<file path="src/rtl/comp_stream.sv">
// Two-stage, stallable multi-lane magnitude comparator with a valid/ready stream
// interface, runtime signed/unsigned mode and saturating transfer statistics.
module comp_stream #(
  parameter int DATAWIDTH = 32,
  parameter int LANES     = 4,
  parameter int CNTWIDTH  = 16
) (
  input  logic                       Clk,
  input  logic                       Rst,
  input  logic                       in_valid,
  output logic                       in_ready,
  input  logic [LANES*DATAWIDTH-1:0] a,
  input  logic [LANES*DATAWIDTH-1:0] b,
  input  logic                       is_signed,
  output logic                       out_valid,
  input  logic                       out_ready,
  output logic [LANES-1:0]           gt,
  output logic [LANES-1:0]           lt,
  output logic [LANES-1:0]           eq,
  output logic                       all_eq,
  output logic                       any_gt,
  input  logic                       clr,
  output logic [CNTWIDTH-1:0]        xfer_cnt,
  output logic [CNTWIDTH-1:0]        match_cnt
);

  localparam int VW = LANES * DATAWIDTH;
  localparam logic [CNTWIDTH-1:0] CNT_ONE = CNTWIDTH'(1);

  // Flipping the sign bit maps two's-complement order onto unsigned order.
  function automatic logic [2:0] lane_cmp(input logic [DATAWIDTH-1:0] x,
                                          input logic [DATAWIDTH-1:0] y,
                                          input logic             sgn);
    logic [DATAWIDTH-1:0] xb;
    logic [DATAWIDTH-1:0] yb;
    xb = x;
    yb = y;
    if (sgn) begin
      xb[DATAWIDTH-1] = ~x[DATAWIDTH-1];
      yb[DATAWIDTH-1] = ~y[DATAWIDTH-1];
    end else begin
      xb = x;
      yb = y;
    end
    if (xb > yb) begin
      return 3'b100;
    end else if (xb < yb) begin
      return 3'b010;
    end else begin
      return 3'b001;
    end
  endfunction

  logic          r_s1_valid;
  logic [VW-1:0] r_a;
  logic [VW-1:0] r_b;
  logic          r_sgn;

  logic             r_s2_valid;
  logic [LANES-1:0] r_gt;
  logic [LANES-1:0] r_lt;
  logic [LANES-1:0] r_eq;

  logic [CNTWIDTH-1:0] r_xfer_cnt;
  logic [CNTWIDTH-1:0] r_match_cnt;

  logic             w_en1;
  logic             w_en2;
  logic             w_xfer;
  logic             w_all_eq;
  logic [LANES-1:0] w_gt;
  logic [LANES-1:0] w_lt;
  logic [LANES-1:0] w_eq;

  assign w_en2    = !r_s2_valid || out_ready;
  assign w_en1    = !r_s1_valid || w_en2;
  assign w_xfer   = r_s2_valid && out_ready;
  assign w_all_eq = &r_eq;

  assign in_ready  = w_en1;
  assign out_valid = r_s2_valid;
  assign gt        = r_gt;
  assign lt        = r_lt;
  assign eq        = r_eq;
  assign all_eq    = w_all_eq;
  assign any_gt    = |r_gt;
  assign xfer_cnt  = r_xfer_cnt;
  assign match_cnt = r_match_cnt;

  // Per-lane compare of the stage-1 operands.
  always_comb begin
    logic [2:0] w_res;
    w_gt  = '0;
    w_lt  = '0;
    w_eq  = '0;
    w_res = 3'b000;
    for (int i = 0; i < LANES; i++) begin
      w_res   = lane_cmp(r_a[i*DATAWIDTH +: DATAWIDTH], r_b[i*DATAWIDTH +: DATAWIDTH], r_sgn);
      w_gt[i] = w_res[2];
      w_lt[i] = w_res[1];
      w_eq[i] = w_res[0];
    end
  end

  // Stage 1: capture operands and mode on accept; a bubble only clears valid.
  always_ff @(posedge Clk or negedge Rst) begin
    if (!Rst) begin
      r_s1_valid <= 1'b0;
      r_a        <= '0;
      r_b        <= '0;
      r_sgn      <= 1'b0;
    end else if (w_en1) begin
      r_s1_valid <= in_valid;
      if (in_valid) begin
        r_a   <= a;
        r_b   <= b;
        r_sgn <= is_signed;
      end else begin
        r_a   <= r_a;
        r_b   <= r_b;
        r_sgn <= r_sgn;
      end
    end else begin
      r_s1_valid <= r_s1_valid;
    end
  end

  // Stage 2: register the flags; they hold through bubbles and stalls.
  always_ff @(posedge Clk or negedge Rst) begin
    if (!Rst) begin
      r_s2_valid <= 1'b0;
      r_gt       <= '0;
      r_lt       <= '0;
      r_eq       <= '0;
    end else if (w_en2) begin
      r_s2_valid <= r_s1_valid;
      if (r_s1_valid) begin
        r_gt <= w_gt;
        r_lt <= w_lt;
        r_eq <= w_eq;
      end else begin
        r_gt <= r_gt;
        r_lt <= r_lt;
        r_eq <= r_eq;
      end
    end else begin
      r_s2_valid <= r_s2_valid;
    end
  end

  // Saturating statistics; clr wins over a same-cycle increment.
  always_ff @(posedge Clk or negedge Rst) begin
    if (!Rst) begin
      r_xfer_cnt  <= '0;
      r_match_cnt <= '0;
    end else if (clr) begin
      r_xfer_cnt  <= '0;
      r_match_cnt <= '0;
    end else if (w_xfer) begin
      if (&r_xfer_cnt) begin
        r_xfer_cnt <= r_xfer_cnt;
      end else begin
        r_xfer_cnt <= r_xfer_cnt + CNT_ONE;
      end
      if (w_all_eq && !(&r_match_cnt)) begin
        r_match_cnt <= r_match_cnt + CNT_ONE;
      end else begin
        r_match_cnt <= r_match_cnt;
      end
    end else begin
      r_xfer_cnt  <= r_xfer_cnt;
      r_match_cnt <= r_match_cnt;
    end
  end

endmodule

</file>
<file path="config.mk">
export PLATFORM = asap7
export DESIGN_NAME = comp_stream
export DESIGN_NICKNAME = d
export VERILOG_FILES = /design/src/rtl/comp_stream.sv
export SDC_FILE = /design/constraint.sdc
export NUM_CORES = 1
export LEC_CHECK = 0
export BUFFER_PORTS_ARGS = -buffer_cell BUFx4_ASAP7_75t_R
export CAP_MARGIN = 20
export CORE_MARGIN = 1.2
export CORE_UTILIZATION = 47
export CORNER = TC
export DETAILED_ROUTE_END_ITERATION = 10
export PLACE_DENSITY_LB_ADDON = 0.1
export SYNTH_ARGS = -nofsm -noshare
export SYNTH_HDL_FRONTEND = slang
export SYNTH_SLANG_ARGS = --single-unit
</file>
<file path="constraint.sdc">
# times in ps, capacitances in fF
create_clock -name Clk -period 420 [get_ports Clk]
set_input_delay 42 -clock Clk [delete_from_list [all_inputs] [get_ports Clk]]
set_output_delay 42 -clock Clk [all_outputs]
set_load 0.5 [all_outputs]
</file>
==> Implementation_results.wiki, run 1 <==
{| class="wikitable"
! Metric !! Value
|-
| Leading post-synthesis cells by cell area || DFFASRHQNx1_ASAP7_75t_R 49%, NOR2x1_ASAP7_75t_R 10%, AO21x1_ASAP7_75t_R 10%, XNOR2x2_ASAP7_75t_R 5.1%, INVx1_ASAP7_75t_R 3.7%
|-
| Overall Global Routing Usage || a little over a tenth
|-
| Most common cell on crit path || OR3x1_ASAP7_75t_R
|-
| DIE WIDTH || approximately 25 um
|-
| TritonCTS clock tree || done
|-
| Source of the worst register-to-register timing path || match_cnt[0]
|-
| Final WS setup || 54.8 ps
|-
| DR iter-0 viols || 420
|-
| Setup TNS after final layout || 0 ps
|-
| Seq. cell area || 115 um^2
|-
| Combinational fraction of design power || between 30% and 40%
|-
| Largest net degree at the start of global routing || 87
|-
| Number of buffers on the longest clock path || 3
|-
| Layout Skew || a little over 8 ps
|-
| Required time reported for the critical path endpoint || about 490 ps
|-
| Top cells by count, synth || 303 x DFFASRHQNx1_ASAP7_75t_R, 271 x NOR2x1_ASAP7_75t_R, 270 x AO21x1_ASAP7_75t_R
|-
| Post-synthesis register bit count || 303
|-
| Worst Setup End Kind || register
|-
| M3 routed WL || between 2000 and 3000 um
|-
| Period utilization || between 80% and 90%
|-
| # clock sinks || between 300 and 400
|-
| Number of library cell types mapped by synthesis || 42
|-
| Worst R2R End || match_cnt[7]
|-
| Router iterations before antenna repair || 4
|-
| Leakage dissipation || 0.228 uW
|-
| Top flip-flop cell by instance count after synthesis || DFFASRHQNx1_ASAP7_75t_R
|-
| Final net count || between 2000 and 3000
|-
| Count of boundary I/O pins || 310
|-
| Number of setup buffers added after CTS || 0
|-
| Peak supply drop || roughly 4.7 mV
|-
| Number of cells on the worst reg-to-reg path || 7
|-
| CP Max Fanout || 11
|-
| Dpl hpwl || between 3000 and 4000 um
|-
| Master of the slowest instance on the critical path || DFFASRHQNx1_ASAP7_75t_R
|-
| Via count of the first global-routing pass || roughly 17000
|-
| Vias || ~18000
|-
| Global placer's final weighted congestion || around 0.56
|-
| Worst-Skew Late Latency || between 80 and 90 ps
|-
| Routed length on M2 || roughly 2000 um
|-
| Total wirelength of the detailed-routed design || around 5500 um
|-
| Mean number of vias per cell || between 6 and 7
|-
| Share of synthesized registers carrying an async set or reset || 100%
|-
| Total inserted antenna cells || 0
|-
| Number of warning messages in the yosys log || 1
|-
| Crit-path cells || OR4x1, OR3x1, OAI21x1, OR3x1, OR3x1, XNOR2x2, AND2x2
|-
| Final critical delay including setup and external delays || ~370 ps
|-
| Worst setup path class || reg2reg
|-
| Reported max-cap violation count || 0
|-
| Power density of the placed cells || 7030 nW/um^2
|-
| Area of the core || 493 um^2
|-
| Share of total power consumed by net switching || a little under a third
|-
| Worst path arrival time || approximately 440 ps
|-
| Global-route wire length before repair || between 8000 and 9000 um
|-
| Run status || complete, no violations
|-
| Count leader, synth || DFFASRHQNx1_ASAP7_75t_R
|-
| Quantity of I/O buffers inserted on ports || between 300 and 400
|-
| Part of the total power dissipated in the clock network || roughly 28%
|-
| Slew of the pin with the lowest slew margin || 293 ps
|-
| Effective utilization at floorplan || 47.4%
|-
| Clock Root Buffer || BUFx8_ASAP7_75t_R
|-
| Per-instance average area after synthesis || 0.148 um^2
|-
| Die Height || between 20 and 25 um
|-
| Post-synthesis cell type with the largest combined area || DFFASRHQNx1_ASAP7_75t_R
|-
| Total Die Area || ~610 um^2
|-
| Share of layout cells above drive strength 1 || 41.8%
|-
| Reg-to-reg slack, setup || approximately 55 ps
|-
| Clock slew at the register clock pins of the worst setup and hold paths || 17 ps
|-
| Avg WL per Cell || ~1.9 um
|-
| Max-slew violation total from the final report || 0
|-
| Sum of overflow across all layers after global routing || 0
|-
| Post-cts resize count || 0
|-
| Dpl ws || slightly below 60 ps
|-
| Share of synthesized area occupied by flip-flops and latches || roughly 49%
|-
| Syn Std Cell Area || approximately 230 um^2
|-
| Hold Path Class || in2reg
|-
| Worst min-delay path startpoint || clr
|-
| Synth top area share || approximately 50%
|-
| Internal power consumption || approximately 1600 uW
|-
| Final-layout fill cell count || ~2500
|-
| Count of H-tree levels built during CTS || 1
|-
| Final hold violations || 0
|-
| Highest Clock Rate || ~2.7 GHz
|-
| Crit path largest cell delay || 75 ps
|-
| Unrepaired setup endpoints after global routing || no
|-
| Cell count after synthesis || approximately 1600
|-
| Footprint of the multi-input gates || 105 um^2
|-
| Sequential group share of total power || around two fifths
|-
| Number of remaining DRC errors || 0
|-
| TritonCTS Buffers || 18
|-
| Endpoint, Worst Hold || xfer_cnt[10]
|-
| Final number of setup-violating endpoints || 0
|-
| Worst setup SP type || register
|-
| Area growth from synthesis to final layout || 39.6%
|-
| Number of nets still failing antenna checks after routing || 0
|-
| P_sw || just over 700 uW
|-
| Site Rows || 82
|-
| Normalized max-slew margin || 8.50%
|-
| Cells on Worst Hold Path || 4
|-
| Number of buffers inserted for hold repair after clock tree synthesis || about 470
|-
| M4 Wirelength || just under 500 um
|}
## state kept, by name, summed over array words and instances, names as in the netlist
register / count
r_sgn: 1
xfer_cnt: 16
r_a: 128
eq: 4
out_valid: 1
match_cnt: 16
r_b: 128
gt: 4
lt: 4
r_s1_valid: 1
## power groups by stage
stage,Combinational (uW),Sequential (uW),Clock [uW]
after floorplan,500,934,0
after global placement,635,951,0
after detailed placement,640,952,0
after CTS,715,939,639
after global routing,762,947,664
final,725,938,630
## critical path, delay by kind of cell, from the launching register on
kind | cells | cell delay (ps)
xor+xnor | 1 | 25
compound gates | 1 | 58
simple gates | 5 | 190
flops | 1 | 75
## metal layers
metal	GRT usage (%)	up-vias
M7	0	-
M6	0	0
M5	2.88	4
M4	2.67	220
M3	21.8	1009
M2	24.2	10100
M1	-	7158
## how the worst max path moves through the flow
stage,end,depth (start not counted),start
floorplan,xfer_cnt[9],7,xfer_cnt[2]
detailed placement,match_cnt[7],7,match_cnt[0]
global placement,match_cnt[7],7,match_cnt[0]
finish,match_cnt[7],7,match_cnt[0]
CTS,match_cnt[7],7,match_cnt[0]
global route,match_cnt[7],7,match_cnt[0]
## layout make-up
cell class	instances	area share, %
Clock inverter	5	0.125
Clock buffer	26	2.00
Tie cell	303	4.06
Timing Repair Buffer	852	22.2
Sequential cell	303	35.2
Multi-Input combinational cell	1009	32.3
Tap cell	164	1.47
Inverter	196	2.63
## per-stage QoR
| stage | std cells | util, % | hold slack [ps] | area (um^2) | power (uW) |
|---|---|---|---|---|---|
| after floorplan | 1877 | - | 20.8 | 247 | 1430 |
| after global placement | 2304 | 57.1 | 51.3 | 281 | 1590 |
| after detailed placement | 2304 | 57.1 | 54.2 | 281 | 1590 |
| after CTS | 2804 | 65.4 | -19.6 | 322 | 2290 |
| after global routing | 2858 | 66.2 | 3.67 | 326 | 2370 |
| final | 2858 | 66.2 | 6.53 | 326 | 2290 |
## cell usage in the layout (no fill, tap or decap), drive strengths merged, types with 5 or more instances in the layout
cell / n
OAI21: 19
OR4: 24
AO22: 31
OA222: 5
BUF: 878
OR3: 24
AND4: 20
AO21: 270
XNOR2: 81
DFFASRHQN: 303
AND3: 30
OR5: 5
AOI22: 10
OA22: 14
AND2: 28
INV: 201
XOR2: 21
TIEHI: 303
NAND2: 29
AOI21: 7
OA21: 18
OR2: 16
MAJ: 10
OA211: 43
NOR2: 271
## cells by family (layout without fill, tap and decap cells)
kind of cell               Yosys count  in the layout  share of synthesized area, %
and+or+nand+nor                    455            455                          17.6
AOI/OAI and AO/OA                  442            442                          19.9
DFF                                303            303                          49.1
buffers and inverters              262           1079                          5.74
xor gates and xnor gates           102            102                          7.04
adders and majority gates           10             10                         0.561
other                                1            303                        0.0187
Note: power is estimated with default switching activity, not from simulation.
==> inputs of run 2 (changes only) <==
Settings changed: REMOVE_ABC_BUFFERS from default to 1.
==> Implementation_results.wiki, run 2 (synthesis gave the netlist of run 1 again) <==
{| class="wikitable"
! Metric !! Value
|-
| Die Height || 24.7 um (unchanged)
|-
| Worst-Skew Late Latency || 91 ps (was 89 ps)
|-
| TritonCTS clock tree || done (unchanged)
|-
| TritonCTS Buffers || 18 (unchanged)
|-
| Mean number of vias per cell || 6.43 (was 6.47)
|-
| Normalized max-slew margin || 27.6% (was 8.50%)
|-
| Dpl ws || 56.9 ps (was 57.7 ps)
|-
| Total wirelength of the detailed-routed design || 5370 um (was 5460 um)
|-
| Clock Root Buffer || BUFx8_ASAP7_75t_R (unchanged)
|-
| Most frequent standard cell in the layout excluding fill and tap cells || BUFx2_ASAP7_75t_R (unchanged)
|-
| Final net count || 2945 (unchanged)
|-
| Final number of setup-violating endpoints || 0 (unchanged)
|-
| Commonest non-fill, non-tap cells in the layout || 524 x BUFx2_ASAP7_75t_R, 308 x BUFx4_ASAP7_75t_R, 303 x DFFASRHQNx1_ASAP7_75t_R, 303 x TIEHIx1_ASAP7_75t_R, 271 x NOR2x1_ASAP7_75t_R (was 527 x BUFx2_ASAP7_75t_R, 308 x BUFx4_ASAP7_75t_R, 303 x DFFASRHQNx1_ASAP7_75t_R, 303 x TIEHIx1_ASAP7_75t_R, 271 x NOR2x1_ASAP7_75t_R)
|-
| Total inserted antenna cells || 0 (unchanged)
|-
| CP Max Fanout || 11 (unchanged)
|-
| Final standard cell utilization of the core || 66.3% (was 66.2%)
|-
| DIE WIDTH || 24.7 um (unchanged)
|-
| Area growth from synthesis to final layout || 39.7% (was 39.6%)
|-
| Final WS setup || 52.7 ps (was 54.8 ps)
|-
| Highest Clock Rate || 2.72 GHz (was 2.74 GHz)
|-
| Leakage dissipation || 0.229 uW (was 0.228 uW)
|-
| Slew of the pin with the lowest slew margin || 232 ps (was 293 ps)
|-
| Dpl hpwl || 3840 um (was 3870 um)
|-
| Worst Setup End Kind || register (unchanged)
|-
| Post-cts resize count || 0 (unchanged)
|-
| Number of remaining DRC errors || 0 (unchanged)
|-
| Area of the core || 493 um^2 (unchanged)
|-
| Clock slew at the register clock pins of the worst setup and hold paths || 19 ps (was 17 ps)
|-
| Worst path arrival time || 436 ps (was 438 ps)
|-
| Final instance count without filler cells || 2859 (was 2858)
|-
| Top Registers || r_a x128, r_b x128 (unchanged)
|-
| Sum of overflow across all layers after global routing || 0 (unchanged)
|-
| Unrepaired setup endpoints after global routing || no (unchanged)
|-
| Avg WL per Cell || 1.88 um (was 1.91 um)
|-
| DR iter-0 viols || 491 (was 420)
|-
| Vias || 18400 (was 18500)
|-
| Cell Area, Placed || 281 um^2 (about the same)
|-
| Run status || complete, no violations (unchanged)
|-
| Total Die Area || 610 um^2 (unchanged)
|-
| Worst setup SP type || register (unchanged)
|-
| Number of buffers on the longest clock path || 3 (unchanged)
|-
| Share of layout cells above drive strength 1 || 41.8% (about the same)
|-
| Final-layout fill cell count || 2501 (was 2471)
|-
| Site Rows || 82 (unchanged)
|-
| Global-route wire length before repair || 8530 um (was 8590 um)
|-
| Required time reported for the critical path endpoint || 488 ps (was 493 ps)
|-
| Final hold violations || 0 (unchanged)
|-
| Router iterations before antenna repair || 4 (unchanged)
|-
| Largest net degree at the start of global routing || 96 (was 87)
|-
| Quantity of I/O buffers inserted on ports || 309 (unchanged)
|-
| Hold Path Class || in2async (was in2reg)
|-
| Number of nets still failing antenna checks after routing || 0 (unchanged)
|-
| Power density of the placed cells || 7100 nW/um^2 (was 7030 nW/um^2)
|-
| Setup TNS after final layout || 0 ps (unchanged)
|-
| Overall Global Routing Usage || 10.4% (was 10.5%)
|-
| Count of H-tree levels built during CTS || 1 (unchanged)
|-
| Layout Skew || 8.18 ps (was 8.15 ps)
|-
| # clock sinks || 303 (unchanged)
|-
| Peak supply drop || 3.93 mV (was 4.71 mV)
|-
| Worst setup path class || reg2reg (unchanged)
|-
| Count of boundary I/O pins || 310 (unchanged)
|-
| Via count of the first global-routing pass || 17300 (about the same)
|-
| Final standard cell area without fillers || 326 um^2 (about the same)
|-
| Final critical delay including setup and external delays || 367 ps (was 365 ps)
|-
| Max-slew violation total from the final report || 0 (unchanged)
|-
| Period utilization || 87.4% (was 87.0%)
|-
| Global placer's final weighted congestion || 0.548 (was 0.556)
|-
| Number of cells after detailed placement || 2304 (unchanged)
|-
| Effective utilization at floorplan || 47.4% (unchanged)
|-
| Reported max-cap violation count || 0 (unchanged)
|}
[run 2: cell count changes in the layout (fill, tap and decap cells not counted), sizes merged]
cell,previous run,this run
BUF,878,879
[run 2: area by class of cell]
type                       instances  area [um^2]  area share [%]
clock buffer                      27         7.04            2.16
clock inverter                     5        0.408           0.125
inverter                         196         8.57            2.63
multi-input combinational       1009          105            32.3
sequential                       303          115            35.2
tap                              164         4.78            1.47
tie                              303         13.3            4.06
timing repair buffer             852         72.1            22.1
[run 2: through the flow]
stage                     total power [uW]  hold WS, ps
after CTS                             2320        -20.1
after floorplan                       1490         20.8
after global routing                  2400         3.95
after global placement                1590         56.4
after detailed placement              1590         56.7
final                                 2320         1.15
[run 2: what timing repair did]
action,in CTS,in global routing
hold buffers,469,54
setup buffers,0,0
hold endpoints to repair,362,27
[run 2: path summary, 6_finish.rpt]
path / from / to / slack (ps) / depth (start not counted)
hold / removal: Rst / lt[1] / 1 / 3
min in group Clk: out_ready / out_valid / 9 / 4
setup / recovery: match_cnt[0] / match_cnt[7] / 53 / 7
setup reg to reg: match_cnt[0] / match_cnt[7] / 53 / 7
hold reg to reg: lt[3] / lt[3] / 56 / 1
max in group asynchronous: Rst / r_b[24] / 259 / 4
[run 2: routing by layer]
metal	up-vias	GRT usage (%)	wire, um
M6	0	0	0
M3	1046	20.9	2590
M2	9995	24.5	1980
M4	194	2.89	553
M7	-	0	0
M1	7161	-	-
M5	0	2.83	251
[run 2: critical path, stage by stage, from the launching register on]
cell and delay (ps):
DFFASRHQNx1_ASAP7_75t_R 75, OR4x1_ASAP7_75t_R 51, OR3x1_ASAP7_75t_R 53, OAI21x1_ASAP7_75t_R 58
OR3x1_ASAP7_75t_R 41, OR3x1_ASAP7_75t_R 26, XNOR2x2_ASAP7_75t_R 25, AND2x2_ASAP7_75t_R 19
[run 2: where the power goes]
group / switching, uW / total [uW] / internal (uW) / leakage, uW
sequential: 134 / 937 / 802 / 0.0511
combinational: 288 / 724 / 436 / 0.166
clock: 302 / 657 / 354 / 0.0113
==> inputs of run 3 (changes only) <==
Settings changed: ABC_AREA from default to 1.
==> Implementation_results.wiki, run 3 <==
{| class="wikitable"
! Metric !! Value
|-
| Run status || complete, no violations (unchanged)
|-
| Worst setup path class || reg2out (was reg2reg)
|-
| Cell Area, Placed || 299 um^2 (was 281 um^2)
|-
| Internal power consumption || 1640 uW (was 1590 uW)
|-
| Hold Path Class || in2async (unchanged)
|-
| Crit path largest cell delay || 72 ps (was 75 ps)
|-
| M4 Wirelength || 580 um (was 553 um)
|-
| Share of total power consumed by net switching || 33.2% (was 31.3%)
|-
| Count of boundary I/O pins || 310 (unchanged)
|-
| Max-slew violation total from the final report || 0 (unchanged)
|-
| Final net count || 3019 (was 2945)
|-
| Overall Global Routing Usage || 10.5% (was 10.4%)
|-
| Power density of the placed cells || 7310 nW/um^2 (was 7100 nW/um^2)
|-
| Site Rows || 85 (was 82)
|-
| TritonCTS clock tree || done (unchanged)
|-
| Area of the core || 530 um^2 (was 493 um^2)
|-
| Top Registers || r_a x128, r_b x128 (unchanged)
|-
| Crit-path cells || NOR2x1, NAND2x1, BUFx10, BUFx4f (was OR4x1, OR3x1, OAI21x1, OR3x1, OR3x1, XNOR2x2, AND2x2)
|-
| Final hold violations || 0 (unchanged)
|-
| DR iter-0 viols || 308 (was 491)
|-
| Required time reported for the critical path endpoint || 378 ps (was 488 ps)
|-
| Sequential group share of total power || 38.6% (was 40.4%)
|-
| Top cells by count, synth || 303 x DFFASRHQNx1_ASAP7_75t_R, 244 x INVx1_ASAP7_75t_R, 216 x NAND2x1_ASAP7_75t_R (was 303 x DFFASRHQNx1_ASAP7_75t_R, 271 x NOR2x1_ASAP7_75t_R, 270 x AO21x1_ASAP7_75t_R)
|-
| Most frequent standard cell in the layout excluding fill and tap cells || BUFx2_ASAP7_75t_R (unchanged)
|-
| Router iterations before antenna repair || 5 (was 4)
|-
| Final standard cell area without fillers || 335 um^2 (was 326 um^2)
|-
| Effective utilization at floorplan || 47.7% (was 47.4%)
|-
| Leading post-synthesis cells by cell area || DFFASRHQNx1_ASAP7_75t_R 45%, NAND2x1_ASAP7_75t_R 7.5%, AND3x1_ASAP7_75t_R 5.8%, AO21x1_ASAP7_75t_R 5.8%, OA21x2_ASAP7_75t_R 5.7% (was DFFASRHQNx1_ASAP7_75t_R 49%, NOR2x1_ASAP7_75t_R 10%, AO21x1_ASAP7_75t_R 10%, XNOR2x2_ASAP7_75t_R 5.1%, INVx1_ASAP7_75t_R 3.7%)
|-
| Leakage dissipation || 0.233 uW (was 0.229 uW)
|-
| Die Height || 25.6 um (was 24.7 um)
|-
| Sum of overflow across all layers after global routing || 0 (unchanged)
|-
| Mean number of vias per cell || 6.62 (was 6.43)
|-
| Kind of cell adding the most delay to the critical path || buffers and inverters (was simple AND/OR/NAND/NOR gates)
|-
| Slew of the pin with the lowest slew margin || 273 ps (was 232 ps)
|-
| DIE WIDTH || 25.6 um (was 24.7 um)
|-
| Total Die Area || 655 um^2 (was 610 um^2)
|-
| Quantity of I/O buffers inserted on ports || 309 (unchanged)
|-
| TritonCTS Buffers || 19 (was 18)
|-
| Worst Setup End Kind || output port (was register)
|-
| Count leader, synth || DFFASRHQNx1_ASAP7_75t_R (unchanged)
|-
| Share of synthesized registers carrying an async set or reset || 100% (unchanged)
|-
| Worst R2R End || r_a[53] (was match_cnt[7])
|-
| Synth top area share || 45.4% (was 49.1%)
|-
| CP Max Fanout || 140 (was 11)
|-
| Post-synthesis cell type with the largest combined area || DFFASRHQNx1_ASAP7_75t_R (unchanged)
|-
| Total wirelength of the detailed-routed design || 5730 um (was 5370 um)
|-
| Per-instance average area after synthesis || 0.140 um^2 (was 0.148 um^2)
|-
| Part of the total power dissipated in the clock network || 26.8% (was 28.3%)
|-
| Number of warning messages in the yosys log || 1 (unchanged)
|-
| M3 routed WL || 2840 um (was 2590 um)
|-
| Count of H-tree levels built during CTS || 1 (unchanged)
|-
| Commonest non-fill, non-tap cells in the layout || 384 x BUFx2_ASAP7_75t_R, 307 x BUFx4_ASAP7_75t_R, 303 x DFFASRHQNx1_ASAP7_75t_R, 303 x TIEHIx1_ASAP7_75t_R, 244 x INVx1_ASAP7_75t_R (was 524 x BUFx2_ASAP7_75t_R, 308 x BUFx4_ASAP7_75t_R, 303 x DFFASRHQNx1_ASAP7_75t_R, 303 x TIEHIx1_ASAP7_75t_R, 271 x NOR2x1_ASAP7_75t_R)
|-
| Final number of setup-violating endpoints || 0 (unchanged)
|-
| Avg WL per Cell || 1.95 um (was 1.88 um)
|-
| Layout Skew || 11.4 ps (was 8.18 ps)
|-
| Clock slew at the register clock pins of the worst setup and hold paths || 17 ps (was 19 ps)
|-
| Final critical delay including setup and external delays || 392 ps (was 367 ps)
|-
| Global placer's final weighted congestion || 0.549 (was 0.548)
|-
| Footprint of the multi-input gates || 121 um^2 (was 105 um^2)
|-
| Normalized max-slew margin || 14.7% (was 27.6%)
|-
| Minimum hold slack || 3.98 ps (was 1.15 ps)
|-
| Dpl hpwl || 3990 um (was 3840 um)
|-
| P_sw || 812 uW (was 725 uW)
|-
| Total inserted antenna cells || 0 (unchanged)
|-
| Routed length on M2 || 2080 um (was 1980 um)
|-
| Cell count after synthesis || 1801 (was 1575)
|-
| Number of buffers on the longest clock path || 3 (unchanged)
|-
| Share of layout cells above drive strength 1 || 38.7% (was 41.8%)
|-
| Largest net degree at the start of global routing || 141 (was 96)
|-
| Peak supply drop || 3.25 mV (was 3.93 mV)
|-
| Number of remaining DRC errors || 0 (unchanged)
|-
| Number of library cell types mapped by synthesis || 39 (was 42)
|-
| Area growth from synthesis to final layout || 32.3% (was 39.7%)
|-
| Unrepaired setup endpoints after global routing || no (unchanged)
|-
| Number of cells on the worst reg-to-reg path || 6 (was 7)
|-
| Worst path buffer plus inverter count || 2 (was 0)
|-
| Top flip-flop cell by instance count after synthesis || DFFASRHQNx1_ASAP7_75t_R (unchanged)
|-
| Final-layout fill cell count || 2767 (was 2501)
|-
| Seq. cell area || 115 um^2 (unchanged)
|-
| Combinational fraction of design power || 34.6% (was 31.2%)
|-
| Worst setup SP type || register (unchanged)
|-
| Number of nets still failing antenna checks after routing || 0 (unchanged)
|-
| Vias || 19400 (was 18400)
|-
| Global-route wire length before repair || 9100 um (was 8530 um)
|-
| Worst path arrival time || 350 ps (was 436 ps)
|-
| Via count of the first global-routing pass || 18600 (was 17300)
|-
| # clock sinks || 303 (unchanged)
|-
| Post-synthesis register bit count || 303 (unchanged)
|-
| Period utilization || 93.3% (was 87.4%)
|-
| Highest Clock Rate || 2.55 GHz (was 2.72 GHz)
|-
| Worst-Skew Late Latency || 92 ps (was 91 ps)
|-
| Reported max-cap violation count || 0 (unchanged)
|-
| Source of the worst register-to-register timing path || out_valid (was match_cnt[0])
|-
| Master of the slowest instance on the critical path || DFFASRHQNx1_ASAP7_75t_R (unchanged)
|-
| Syn Std Cell Area || 253 um^2 (was 234 um^2)
|-
| Reg-to-reg slack, setup || 55 ps (was 53 ps)
|-
| Share of synthesized area occupied by flip-flops and latches || 45.4% (was 49.1%)
|-
| Clock Root Buffer || BUFx8_ASAP7_75t_R (unchanged)
|}
run 3: how the worst max path moves through the flow:
stage / start / end / slack [ps] / cells past startpoint
4_1_cts: out_valid / in_ready / 21 / 4
5_1_grt: out_valid / in_ready / 10 / 4
6_report: out_valid / in_ready / 28 / 4
3_5_place_dp: match_cnt[0] / match_cnt[8] / 73 / 9
3_3_place_gp: match_cnt[0] / match_cnt[8] / 77 / 9
2_1_floorplan: out_valid / r_a[102] / -1730 / 5
run 3: metrics by stage:
stage          setup TNS, ps  instances  util [%]  setup WS [ps]  power (uW)
6_report                   0       2936      63.1           28.1        2450
5_1_grt                    0       2936      63.1           10.3        2540
4_1_cts                    0       2936      63.1           21.3        2460
3_5_place_dp               0       2523      56.4           73.0        1750
3_3_place_gp               0       2523      56.4           76.9        1740
2_1_floorplan        -437711       2023         -          -1730        1600
run 3: layout make-up:
| cell class | instances | share of cell area [%] |
|---|---|---|
| Multi-Input combinational cell | 1165 | 36.1 |
| Tap cell | 170 | 1.48 |
| Sequential cell | 303 | 34.3 |
| Clock inverter | 3 | 0.157 |
| Timing Repair Buffer | 713 | 18.6 |
| Inverter | 252 | 3.33 |
| Clock buffer | 27 | 2.08 |
| Tie cell | 303 | 3.96 |
run 3: worst reg2reg max path, stage by stage, from the launching register on:
cell and delay, ps:
DFFASRHQNx1_ASAP7_75t_R 72, NOR2x1_ASAP7_75t_R 30, NAND2x1_ASAP7_75t_R 25, NAND2x1_ASAP7_75t_R 25, BUFx6f_ASAP7_75t_R 36, NAND2x1_ASAP7_75t_R 125
OA21x2_ASAP7_75t_R 28
run 3: cells by family (layout without fill, tap and decap cells):
kind of cell               Yosys count  in the layout  synth area share [%]
adders and majority gates           36             36                  1.87
and+or+nand+nor                    610            610                  23.2
DFF                                303            303                  45.4
xor gates and xnor gates            65             65                  4.12
buffers and inverters              332            995                  6.82
other                                1            303                0.0173
AOI/OAI and AO/OA                  454            454                  18.6
run 3: repair_timing:
item	4_1_cts	5_1_grt
setup buffers	0	0
hold buffers	383	0
endpoints found under the setup margin	0	1
endpoints found under the hold margin	330	0
run 3: per-layer routing:
metal	vias up	part of all wire (%)	GRT usage, %
M7	-	0	0
M4	210	10	2.69
M1	7433	-	-
M2	10700	36	24.2
M3	1081	50	22.1
M5	0	3.9	2.39
M6	0	0	0
run 3: power groups by stage:
stage | combinational [uW] | sequential, uW | clock (uW)
floorplan | 648 | 950 | 0
global placement | 778 | 959 | 0
detailed placement | 785 | 961 | 0
CTS | 848 | 947 | 667
global route | 891 | 953 | 692
finish | 846 | 946 | 657
